`src/rtl/axil_regfile_slave.sv`:
```
// AXI4-Lite responder terminating in NUM_REGS 32-bit control/status registers.
// Define AXIL_REGFILE_STATUS_EN to turn the top register into a sticky W1C status register.
module axil_regfile_slave #(
    parameter int C_AXI_DATA_WIDTH     = 32,
    parameter int C_AXI_ADDR_WIDTH     = 8,
    parameter int NUM_REGS             = 8,
    parameter int OPT_READ_SIDEEFFECTS = 1
) (
    input  logic                            AXI_ACLK,
    input  logic                            AXI_ARESETN,
    input  logic [C_AXI_ADDR_WIDTH-1:0]     AXI_AWADDR,
    input  logic [2:0]                      AXI_AWPROT,
    input  logic                            AXI_AWVALID,
    output logic                            AXI_AWREADY,
    input  logic [C_AXI_DATA_WIDTH-1:0]     AXI_WDATA,
    input  logic [C_AXI_DATA_WIDTH/8-1:0]   AXI_WSTRB,
    input  logic                            AXI_WVALID,
    output logic                            AXI_WREADY,
    output logic [1:0]                      AXI_BRESP,
    output logic                            AXI_BVALID,
    input  logic                            AXI_BREADY,
    input  logic [C_AXI_ADDR_WIDTH-1:0]     AXI_ARADDR,
    input  logic [2:0]                      AXI_ARPROT,
    input  logic                            AXI_ARVALID,
    output logic                            AXI_ARREADY,
    output logic [C_AXI_DATA_WIDTH-1:0]     AXI_RDATA,
    output logic [1:0]                      AXI_RRESP,
    output logic                            AXI_RVALID,
    input  logic                            AXI_RREADY,
    output logic [NUM_REGS*32-1:0]          regs_o,
    output logic [NUM_REGS-1:0]             wr_pulse_o,
    input  logic [31:0]                     status_set_i
);
    localparam int DW   = C_AXI_DATA_WIDTH;
    localparam int SW   = DW / 8;
    localparam int IDXW = C_AXI_ADDR_WIDTH - 2;
    localparam logic [IDXW:0] NUM_REGS_W = (IDXW+1)'(NUM_REGS);
    localparam logic [1:0] RESP_OKAY   = 2'b00;
    localparam logic [1:0] RESP_SLVERR = 2'b10;
`ifdef AXIL_REGFILE_STATUS_EN
    localparam bit STATUS_EN = 1'b1;
`else
    localparam bit STATUS_EN = 1'b0;
`endif
    localparam bit RD_CLR_EN = STATUS_EN && (OPT_READ_SIDEEFFECTS != 0);

    logic                       aw_held;
    logic                       w_held;
    logic [IDXW-1:0]            aw_idx_q;
    logic [DW-1:0]              w_data_q;
    logic [SW-1:0]              w_strb_q;
    logic [DW-1:0]              wr_mask;
    logic                       bvalid_q;
    logic [1:0]                 bresp_q;
    logic                       rvalid_q;
    logic [1:0]                 rresp_q;
    logic [DW-1:0]              rdata_q;
    logic [NUM_REGS-1:0]        wr_sel;
    logic [NUM_REGS-1:0]        rd_sel;
    logic [NUM_REGS-1:0]        wr_pulse_q;
    logic [NUM_REGS-1:0][DW-1:0] reg_vals;
    logic [IDXW-1:0]            ar_idx;
    logic [DW-1:0]              rd_mux;
    logic                       aw_ok;
    logic                       ar_ok;
    logic                       aw_fire;
    logic                       w_fire;
    logic                       ar_fire;
    logic                       commit;

    assign AXI_AWREADY = AXI_ARESETN && !aw_held;
    assign AXI_WREADY  = AXI_ARESETN && !w_held;
    assign AXI_ARREADY = AXI_ARESETN && (!rvalid_q || AXI_RREADY);

    assign aw_fire = AXI_AWVALID && AXI_AWREADY;
    assign w_fire  = AXI_WVALID && AXI_WREADY;
    assign ar_fire = AXI_ARVALID && AXI_ARREADY;
    assign commit  = aw_held && w_held && (!bvalid_q || AXI_BREADY);

    assign ar_idx = AXI_ARADDR[C_AXI_ADDR_WIDTH-1:2];
    assign aw_ok  = ({1'b0, aw_idx_q} < NUM_REGS_W);
    assign ar_ok  = ({1'b0, ar_idx} < NUM_REGS_W);

    always_comb begin
        wr_mask = '0;
        for (int b = 0; b < SW; b++) begin
            wr_mask[8*b +: 8] = {8{w_strb_q[b]}};
        end
    end

    always_comb begin
        wr_sel = '0;
        rd_sel = '0;
        for (int k = 0; k < NUM_REGS; k++) begin
            wr_sel[k] = commit && aw_ok && (aw_idx_q == IDXW'(k));
            rd_sel[k] = ar_fire && ar_ok && (ar_idx == IDXW'(k));
        end
    end

    always_comb begin
        rd_mux = '0;
        for (int k = 0; k < NUM_REGS; k++) begin
            if (ar_idx == IDXW'(k)) begin
                rd_mux = reg_vals[k];
            end
        end
    end

    // AW and W each park in a one-entry hold until both are present and B is free.
    always_ff @(posedge AXI_ACLK or negedge AXI_ARESETN) begin
        if (!AXI_ARESETN) begin
            aw_held  <= 1'b0;
            aw_idx_q <= '0;
        end else if (commit) begin
            aw_held <= 1'b0;
        end else if (aw_fire) begin
            aw_held  <= 1'b1;
            aw_idx_q <= AXI_AWADDR[C_AXI_ADDR_WIDTH-1:2];
        end
    end

    always_ff @(posedge AXI_ACLK or negedge AXI_ARESETN) begin
        if (!AXI_ARESETN) begin
            w_held   <= 1'b0;
            w_data_q <= '0;
            w_strb_q <= '0;
        end else if (commit) begin
            w_held <= 1'b0;
        end else if (w_fire) begin
            w_held   <= 1'b1;
            w_data_q <= AXI_WDATA;
            w_strb_q <= AXI_WSTRB;
        end
    end

    always_ff @(posedge AXI_ACLK or negedge AXI_ARESETN) begin
        if (!AXI_ARESETN) begin
            bvalid_q   <= 1'b0;
            bresp_q    <= RESP_OKAY;
            wr_pulse_q <= '0;
        end else begin
            wr_pulse_q <= wr_sel;
            if (commit) begin
                bvalid_q <= 1'b1;
                bresp_q  <= aw_ok ? RESP_OKAY : RESP_SLVERR;
            end else if (AXI_BREADY) begin
                bvalid_q <= 1'b0;
            end
        end
    end

    always_ff @(posedge AXI_ACLK or negedge AXI_ARESETN) begin
        if (!AXI_ARESETN) begin
            rvalid_q <= 1'b0;
            rresp_q  <= RESP_OKAY;
            rdata_q  <= '0;
        end else if (ar_fire) begin
            rvalid_q <= 1'b1;
            rresp_q  <= ar_ok ? RESP_OKAY : RESP_SLVERR;
            rdata_q  <= ar_ok ? rd_mux : '0;
        end else if (AXI_RREADY) begin
            rvalid_q <= 1'b0;
        end
    end

    for (genvar k = 0; k < NUM_REGS; k++) begin : g_reg
        logic [DW-1:0] q;
        if (STATUS_EN && (k == NUM_REGS - 1)) begin : g_status
            logic [DW-1:0] clr;
            // Reads clear what they return; the set term is applied last so it wins.
            always_comb begin
                clr = '0;
                if (wr_sel[k]) begin
                    clr = clr | (w_data_q & wr_mask);
                end
                if (RD_CLR_EN && rd_sel[k]) begin
                    clr = clr | q;
                end
            end
            always_ff @(posedge AXI_ACLK or negedge AXI_ARESETN) begin
                if (!AXI_ARESETN) begin
                    q <= '0;
                end else begin
                    q <= (q & ~clr) | status_set_i;
                end
            end
        end else begin : g_plain
            always_ff @(posedge AXI_ACLK or negedge AXI_ARESETN) begin
                if (!AXI_ARESETN) begin
                    q <= '0;
                end else if (wr_sel[k]) begin
                    q <= (q & ~wr_mask) | (w_data_q & wr_mask);
                end
            end
        end
        assign reg_vals[k] = q;
    end

    assign regs_o     = reg_vals;
    assign wr_pulse_o = wr_pulse_q;
    assign AXI_BVALID = bvalid_q;
    assign AXI_BRESP  = bresp_q;
    assign AXI_RVALID = rvalid_q;
    assign AXI_RRESP  = rresp_q;
    assign AXI_RDATA  = rdata_q;

    logic unused_ok;
    assign unused_ok = ^{AXI_AWPROT, AXI_ARPROT, AXI_AWADDR[1:0], AXI_ARADDR[1:0],
                         status_set_i, rd_sel, RD_CLR_EN};

endmodule

```
`config.mk`:
```
export PLATFORM = asap7
export DESIGN_NAME = axil_regfile_slave
export DESIGN_NICKNAME = d
export VERILOG_FILES = /design/src/rtl/axil_regfile_slave.sv
export SDC_FILE = /design/constraint.sdc
export NUM_CORES = 1
export LEC_CHECK = 0
export ABC_AREA = 1
export BUFFER_PORTS_ARGS = -buffer_cell BUFx2_ASAP7_75t_R
export CORE_ASPECT_RATIO = 1.25
export CORE_MARGIN = 1
export CORE_UTILIZATION = 35
export CORNER = TC
export CTS_BUF_LIST = BUFx8_ASAP7_75t_R BUFx16f_ASAP7_75t_R
export CTS_CLUSTER_DIAMETER = 8
export DETAILED_ROUTE_END_ITERATION = 12
export PLACE_DENSITY = 0.66
export SETUP_SLACK_MARGIN = 50.0
export SYNTH_ARGS = -nofsm -noshare
export SYNTH_HDL_FRONTEND = slang
export SYNTH_SLANG_ARGS = --single-unit
```
`constraint.sdc`:
```
# times in ps, capacitances in fF
create_clock -name AXI_ACLK -period 330 [get_ports AXI_ACLK]
set_clock_uncertainty 15 [all_clocks]
set_input_delay 16.5 -clock AXI_ACLK [delete_from_list [all_inputs] [get_ports AXI_ACLK]]
set_output_delay 16.5 -clock AXI_ACLK [all_outputs]
set_load 0.5 [all_outputs]
```
### Word level (Yosys, flattened, before mapping)

Cells that the tools add are included.

* input bits: 97
* register bits after elaboration: 346

* magnitude comparators: 2
* equal/unequal tests: 14
* multiplexer cells: 19
* bitwise logic cells: 19
* reduce and logical (&&, ||, !) cells: 31

Operators with widths (number)
* $and A32 B32 Y32: 9
* $mux W32: 9
* $or A32 B32 Y32: 8
* $eq A6 B3 Y1 const B: 8
* $not A32 Y32: 1
* $eq A6 B2 Y1 const B: 4
* $logic_and A1 B1 Y1: 17
* $eq A6 B1 Y1 const B: 2
* $logic_not A6 Y1: 2
* $lt A6 B4 Y1 const B: 2
* $mux W1: 8
* $reduce_bool A2 Y1: 4
* $logic_not A1 Y1: 4
* $mux W2: 2
* $reduce_and A2 Y1: 2
* $logic_or A1 B1 Y1: 2
* $not A1 Y1: 1

### Depth between registers and ports, before layout

Gate-level depths: netlist of run 1.

* depth after elaboration: 10
* mapped depth: 9
* mapped depth without buffers: 8

### Worst setup path before layout of run 1

Ideal clock, no wire load.

* path type: register to register
* start point: register w_held
* end point: register g_reg[4].q[31]
* setup time: 28.6 ps
* arrival time: 241.2 ps
* setup slack: 45.2 ps
* required time: 286.4 ps
* stages on the path, launching flop included: 9
* path through: DFFASRHQNx1 > NOR2x2 > OAI21x1 > BUFx6f > OR4x1 > BUFx6f > INVx11 > NAND2x2 > OAI21x1

* longest elaborated chain between the ends: 4

RTL lines
* start: declaration: line 48 `logic w_held;`
* start signal: assignment: line 124 `w_held <= 1'b0;`
* start signal: assignment: line 128 `w_held <= 1'b0;`
* start signal: assignment: line 130 `w_held <= 1'b1;`
* $logic_and A1 B1 Y1 (2 in series): line 78 `assign commit = aw_held && w_held && (!bvalid_q || AXI_BREADY);`
* $logic_and A1 B1 Y1 (2 in series): line 95 `wr_sel[k] = commit && aw_ok && (aw_idx_q == IDXW'(k));`
* named net wr_sel[4]: line 58 `logic [NUM_REGS-1:0] wr_sel;`
* end signal: assignment: line 192 `q <= (q & ~wr_mask) | (w_data_q & wr_mask);`
* end: declaration: line 167 `logic [DW-1:0] q;`

The timed path passes the listed nets, and every way through them passes these cells.
A chain may end at the register's enable or synchronous reset.

### Worst setup path after layout of run 1

* start point: register aw_held
* end point: register g_reg[6].q[16]

* longest elaborated chain between the ends: 4

RTL lines
* start: declaration: line 47 `logic aw_held;`
* start signal: assignment: line 112 `aw_held <= 1'b0;`
* start signal: assignment: line 115 `aw_held <= 1'b0;`
* start signal: assignment: line 117 `aw_held <= 1'b1;`
* $logic_and A1 B1 Y1 (2 in series): line 78
* $logic_and A1 B1 Y1 (2 in series): line 95
* end signal: assignment: line 192
* end: declaration: line 167

Every way passes these cells.

==> results of run 1 <==
## report_power, final
group / internal, W / total, W / leakage (nW) / switching (W)
clock network: 0.000591 / 0.00114 / 16.5 / 0.000551
registers: 0.00138 / 0.00187 / 51.4 / 0.000488
logic: 0.000651 / 0.00178 / 212 / 0.00113
total: 0.00263 / 0.00480 / 279 / 0.00217
## stage by stage
step           utilization, %  instances
2_1_floorplan               -       2324
3_3_place_gp             39.9       2885
3_5_place_dp             39.9       2885
4_1_cts                  43.7       3187
5_1_grt                  44.0       3197
6_report                 44.0       3197
## worst paths after layout
check / startpoint / end / slack (ps) / cells past startpoint
min in group AXI_ACLK: AXI_WDATA[0] / w_data_q[0]$_DFFE_PN0P_ / 6 / 7
setup / recovery: aw_held$_DFFE_PN0P_ / g_reg[6].q[16]$_DFFE_PN0P_ / 26 / 6
max in group asynchronous: AXI_ARESETN / AXI_RDATA[5]$_DFFE_PN0P_ / 171 / 6
setup reg to reg: aw_held$_DFFE_PN0P_ / g_reg[6].q[16]$_DFFE_PN0P_ / 26 / 6
hold reg to reg: AXI_RVALID$_DFFE_PN0P_ / AXI_RVALID$_DFFE_PN0P_ / 45 / 1
hold / removal: AXI_ARESETN / wr_pulse_o[7]$_DFF_PN0_ / 3 / 5
## cells by family after synthesis
group / Yosys count
other cells: 2
flops: 344
buf+inv: 489
simple gates: 514
compound gates: 631
## sequential cells by signal (all words and copies together), names as in the netlist
signal and cells:
AXI_BRESP 1, AXI_BVALID 1, AXI_RDATA 32, AXI_RRESP 1, AXI_RVALID 1, aw_held 1, aw_idx_q 6, g.q 256
w_data_q 32, w_held 1, w_strb_q 4, wr_pulse_o 8
## cells in the final DEF (no fill, tap or decap), types with 25 or more instances in the layout
master / n
BUFx2: 601
OAI21x1: 552
DFFASRHQNx1: 344
TIEHIx1: 344
INVx1: 312
NOR3x1: 160
NOR2x1: 141
NAND2x1: 122
AO21x1: 44
BUFx3: 34
NAND2x2: 33
OR4x1: 32
AOI21x1: 32
BUFx6f: 27
BUFx16f: 25
## per-layer routing
metal  global-route usage (%)  vias up  routed length [microns]
M1                          -     7785                        -
M2                       23.7    12900                     3070
M3                       24.9     1604                     4900
M4                       2.41      256                      941
M5                       2.54        0                      326
M6                          0        0                        0
M7                          0        -                        0
## Yosys cell counts (all sizes together)
library cell,number
AND2,5
AND3,2
AO21,44
AOI21,32
BUF,159
DFFASRHQN,344
INV,330
NAND2,155
NAND3,7
NOR2,149
NOR3,160
OA21,4
OAI21,551
OR4,36
TIEHI,1
TIELO,1
## what timing repair did
item                       in CTS  in global routing
hold buffers                  245                  0
setup endpoints to repair     256                275
cloned                          3                  2
gates resized for setup        25                 31
setup buffers                   7                  8
pin swaps                      27                 17
hold endpoints to repair      330                  0
## final cells by class
cell class	count	area, sq um	area share, %
clock buffer	29	8.57	2.32
sequential	344	130	35.3
tap	301	8.78	2.37
inverter	330	15.6	4.23
tie	346	15.1	4.09
timing repair buffer	683	55.4	15.0
multi-input combinational	1146	133	36.0
clock inverter	18	2.96	0.800
## worst reg2reg max path: stages (launching register included)
cell         delay [ps]
DFFASRHQNx1          70
NOR2x2               21
OAI21x1              24
OR4x2                64
BUFx4f               37
OAI21x1              44
OAI21x1              15
==> flow_metrics.py, run 1 <==
metrics = {
    "floorplanning": {
        "io_pins": 402,
        "die-area_sq_um": 969,
        "coreArea_sq_um": 842,
        "die_width_microns": 28.0,
        "die_y_microns": 34.6,
        "row_count": 120,
        "start_util_pct": 35.3,
    },
    "power_and_ir_drop": {
        "peakVddDrop_v": 0.00593,
        "power.density_mw_per_mm2": 13000,
        "p_leak_nw": 279,
        "p_total_w": 0.00480,
    },
    "drt": {
        "drt-initial-drc-count": 367,
        "via_per_inst": 7.06,
        "drt_wl_total_microns": 9240,
        "dr.pass1.iters": 3,
        "ant_nets": 0,
        "wl_per_cell_microns": 2.89,
        "vias": 22600,
        "drc_errors": 0,
    },
    "clock_network": {
        "cts_tree": "built",
        "cts_buffers": 26,
        "clockBufferDepth": 3,
        "htreeDepth": 1,
        "root_buffer": "BUFx8",
        "numClockSinks": 344,
        "clkSlewWorstSetupHoldPaths_ps": 15,
        "clk_latency_ps": 99,
    },
    "outcome": {
        "status": "complete, no violations",
    },
    "sta": {
        "worst_pin_slew_ps": 225,
        "fin_crit_sh_pct": 92.1,
        "slew-limit-headroom_pct": 29.6,
        "whs_ps": 2.75,
        "grt_setup_unrepaired": "true",
        "fin_crit_ps": 304,
        "setup_viol": 0,
        "finalHoldViolations": 0,
        "finalSetupTns_ps": 0,
        "slew_viol_final": 0,
        "fmax_mhz": 3290,
        "finalWorstSetupSlack_ps": 26.0,
    },
    "critical_path": {
        "crit_family": "simple AND/OR/NAND/NOR gates",
        "crit_top_cell": "OAI21x1",
        "critPathArrivalTime_ps": 373,
        "critPathMaxFanout": 16,
        "cp_cell_sequence": "NOR2x2 > OAI21x1 > OR4x2 > BUFx4f > OAI21x1 > OAI21x1",
        "cp_slowest_cell": "DFFASRHQNx1",
        "cp_data_required_time_ps": 399,
        "worstSetupEndpointType": "flop",
        "startpoint_type": "flop",
        "max_stage_delay_ps": 70,
        "crit_type": "flop to flop",
        "path_buf_inv": 1,
    },
    "logic_synthesis": {
        "synth-seq-cells": 344,
        "synth_xor_area_share_pct": 0,
        "synth_cells": 1980,
        "synth_area_leader_cell": "DFFASRHQNx1",
        "synth-simple-area-share_pct": 20.3,
        "synth-adder-area-share_pct": 0,
        "avgSynthCellArea_sq_um": 0.150,
        "synth_area_sq_um": 297,
        "ys_top_cells_by_area": "DFFASRHQNx1 44%, OAI21x1 22%, NOR3x1 8.6%",
        "synth-compound-area-share_pct": 24.3,
        "synth_top_cell_area_share_pct": 43.9,
        "synthDistinctLibCells": 30,
        "ys_warn_count": 1,
        "synth_comb_area_leader": "compound AO/OA/AOI/OAI gates",
        "ys_seq_area_share_pct": 43.9,
    },
    "global_routing": {
        "grt_pass1_wl_microns": 13100,
        "grt-ovfl-total": 0,
        "grt_start_max_net_pins": 125,
        "grt_usage_pct": 11.1,
        "grt_pass1_vias": 20600,
    },
    "layout": {
        "final_nets": 2974,
        "fin_area_sq_um": 370,
        "layout-drive-gt1-share_pct": 27.8,
        "diodes": 0,
        "area_delta_synth_final_pct": 24.6,
        "n_fill_cell": 4092,
    },
    "place": {
        "place_area_sq_um": 336,
        "place_ws_ps": 19.8,
        "port_buffers": 357,
        "place.gp.congestion": 0.578,
        "dp_hpwl_microns": 6440,
    },
    "worst_hold_path": {
        "min-delay-path-class": "primary input to asynchronous set/reset pin",
    },
    "run": {
        "drv_cap": 0,
    },
}
No activity file was read; power rests on OpenSTA's default activity.
==> run 2, diff against run 1 <==
--- a/config.mk
+++ b/config.mk
@@ -15,6 +15,7 @@
 export CTS_CLUSTER_DIAMETER = 8
 export DETAILED_ROUTE_END_ITERATION = 12
 export PLACE_DENSITY = 0.66
+export RECOVER_POWER = 100
 export SETUP_SLACK_MARGIN = 50.0
 export SYNTH_ARGS = -nofsm -noshare
 export SYNTH_HDL_FRONTEND = slang
==> flow_metrics.py, run 2 (synthesis results as in run 1) <==
metrics = {
    "power_and_ir_drop": {
        "p_leak_nw": 276,
        "power.density_mw_per_mm2": 13000,
        "peakVddDrop_v": 0.00590,
    },
    "clock_network": {
        "htreeDepth": 1,
        "clk_latency_ps": 99,
        "clkSlewWorstSetupHoldPaths_ps": 16,
        "cts_tree": "built",
        "clockBufferDepth": 3,
        "cts_buffers": 26,
        "numClockSinks": 344,
        "root_buffer": "BUFx8",
    },
    "layout": {
        "fin_area_sq_um": 368,
        "final_common_cell": "BUFx2",
        "diodes": 0,
        "area_delta_synth_final_pct": 24.1,
        "layout-drive-gt1-share_pct": 27.5,
        "final_core_util_pct": 43.8,
        "regMostFlops": "g.q",
        "final_cell_mix": "615 x BUFx2, 552 x OAI21x1, 344 x DFFASRHQNx1, 344 x TIEHIx1, 313 x INVx1",
        "final_nets": 2974,
        "largest_register_ffs": 256,
        "n_fill_cell": 4111,
    },
    "drt": {
        "drt_wl_total_microns": 9250,
        "wl_per_cell_microns": 2.89,
        "vias": 22600,
        "drt-initial-drc-count": 406,
        "drc_errors": 0,
        "via_per_inst": 7.07,
        "dr.pass1.iters": 4,
        "ant_nets": 0,
    },
    "critical_path": {
        "critPathMaxFanout": 8,
        "worstSetupEndpointType": "flop",
        "crit_type": "flop to flop",
        "critPathArrivalTime_ps": 372,
        "startpoint_type": "flop",
        "cp_data_required_time_ps": 388,
    },
    "global_routing": {
        "grt_pass1_wl_microns": 13100,
        "grt_start_max_net_pins": 125,
        "grt_usage_pct": 11.1,
        "grt_pass1_vias": 20600,
        "grt-ovfl-total": 0,
    },
    "sta": {
        "slew-limit-headroom_pct": -89.7,
        "finalSetupTns_ps": 0,
        "finalHoldViolations": 0,
        "worst_pin_slew_ps": 607,
        "grt_setup_unrepaired": "true",
        "fin_crit_ps": 314,
        "fmax_mhz": 3180,
        "setup_viol": 0,
        "slew_viol_final": 226,
        "fin_crit_sh_pct": 95.2,
    },
    "floorplanning": {
        "io_pins": 402,
        "die_width_microns": 28.0,
        "row_count": 120,
        "start_util_pct": 35.3,
        "die-area_sq_um": 969,
        "coreArea_sq_um": 842,
        "die_y_microns": 34.6,
    },
    "worst_hold_path": {
        "min-delay-path-class": "primary input to asynchronous set/reset pin",
    },
    "place": {
        "place_area_sq_um": 336,
        "place.gp.congestion": 0.578,
        "port_buffers": 357,
        "dp_hpwl_microns": 6440,
    },
    "run": {
        "drv_cap": 1,
    },
    "outcome": {
        "violations": "capacitance limit, slew limit",
        "status": "finished, violations left",
    },
}
run 2: changes by cell type in the layout (fill, tap and decap cells not counted), moves of 3 or more:
cell / change
NAND2x1: +6
OR4x2: -3
BUFx3: -7
OR4x1: +3
NAND2x2: -6
BUFx2: +14
run 2: path summary, 6_finish.rpt:
path                                    startpoint                         to  slack [ps]  cells after the start
setup / recovery           aw_idx_q[0]$_DFFE_PN0P_  g_reg[3].q[5]$_DFFE_PN0P_          16                      8
hold / removal                         AXI_ARESETN    aw_idx_q[1]$_DFFE_PN0P_           4                      5
setup reg to reg           aw_idx_q[0]$_DFFE_PN0P_  g_reg[3].q[5]$_DFFE_PN0P_          16                      8
hold reg to reg             AXI_RVALID$_DFFE_PN0P_     AXI_RVALID$_DFFE_PN0P_          45                      1
max in group asynchronous              AXI_ARESETN   AXI_RDATA[5]$_DFFE_PN0P_          36                      6
min in group AXI_ACLK                 AXI_WDATA[0]    w_data_q[0]$_DFFE_PN0P_           5                      7
run 2: cell type report:
| cell class | count | area, sq um | share of cell area, % |
|---|---|---|---|
| sequential | 344 | 130 | 35.4 |
| inverter | 330 | 15.6 | 4.24 |
| tap | 301 | 8.78 | 2.38 |
| multi-input combinational | 1146 | 133 | 36.0 |
| tie | 346 | 15.1 | 4.11 |
| clock buffer | 29 | 8.57 | 2.33 |
| timing repair buffer | 683 | 54.3 | 14.7 |
| clock inverter | 18 | 2.96 | 0.804 |
run 2: power by group:
group          switching, W  internal, W
logic               0.00113     0.000642
clock network      0.000551     0.000591
registers          0.000487      0.00139
run 2: per-stage QoR:
| step | setup WS (ps) | cells | total power [W] | hold WS (ps) |
|---|---|---|---|---|
| after global routing | 10.9 | 3197 | 0.00494 | 0.879 |
| after detailed placement | 19.8 | 2885 | 0.00359 | 8.38 |
| after global placement | 21.9 | 2885 | 0.00356 | 8.61 |
| after CTS | 23.4 | 3187 | 0.00479 | 0.935 |
| final | 15.8 | 3197 | 0.00478 | 4.38 |
| after floorplan | 45.2 | 2324 | 0.00317 | -19.7 |
run 2: repair_timing:
| action | in CTS | in global routing |
|---|---|---|
| endpoints found under the hold margin | 330 | 0 |
| hold buffers | 245 | 0 |
| endpoints found under the setup margin | 256 | 275 |
| setup buffers | 7 | 8 |
| pin swaps | 27 | 17 |
| gates cloned | 3 | 2 |
| resized for setup | 25 | 31 |
run 2: critical path: stages, from the launching register on:
cell	delay, ps
DFFASRHQNx1	65
BUFx2	29
NOR2x1	11
INVx1	14
OR4x2	52
BUFx6f	25
INVx11	10
NAND2x1	36
OAI21x1	25
run 2: per-layer routing:
metal / wire length, microns / GRT usage [%]
M2: 3080 / 23.7
M3: 4900 / 24.9
M4: 941 / 2.41
M5: 328 / 2.54
M6: 0 / 0
M7: 0 / 0
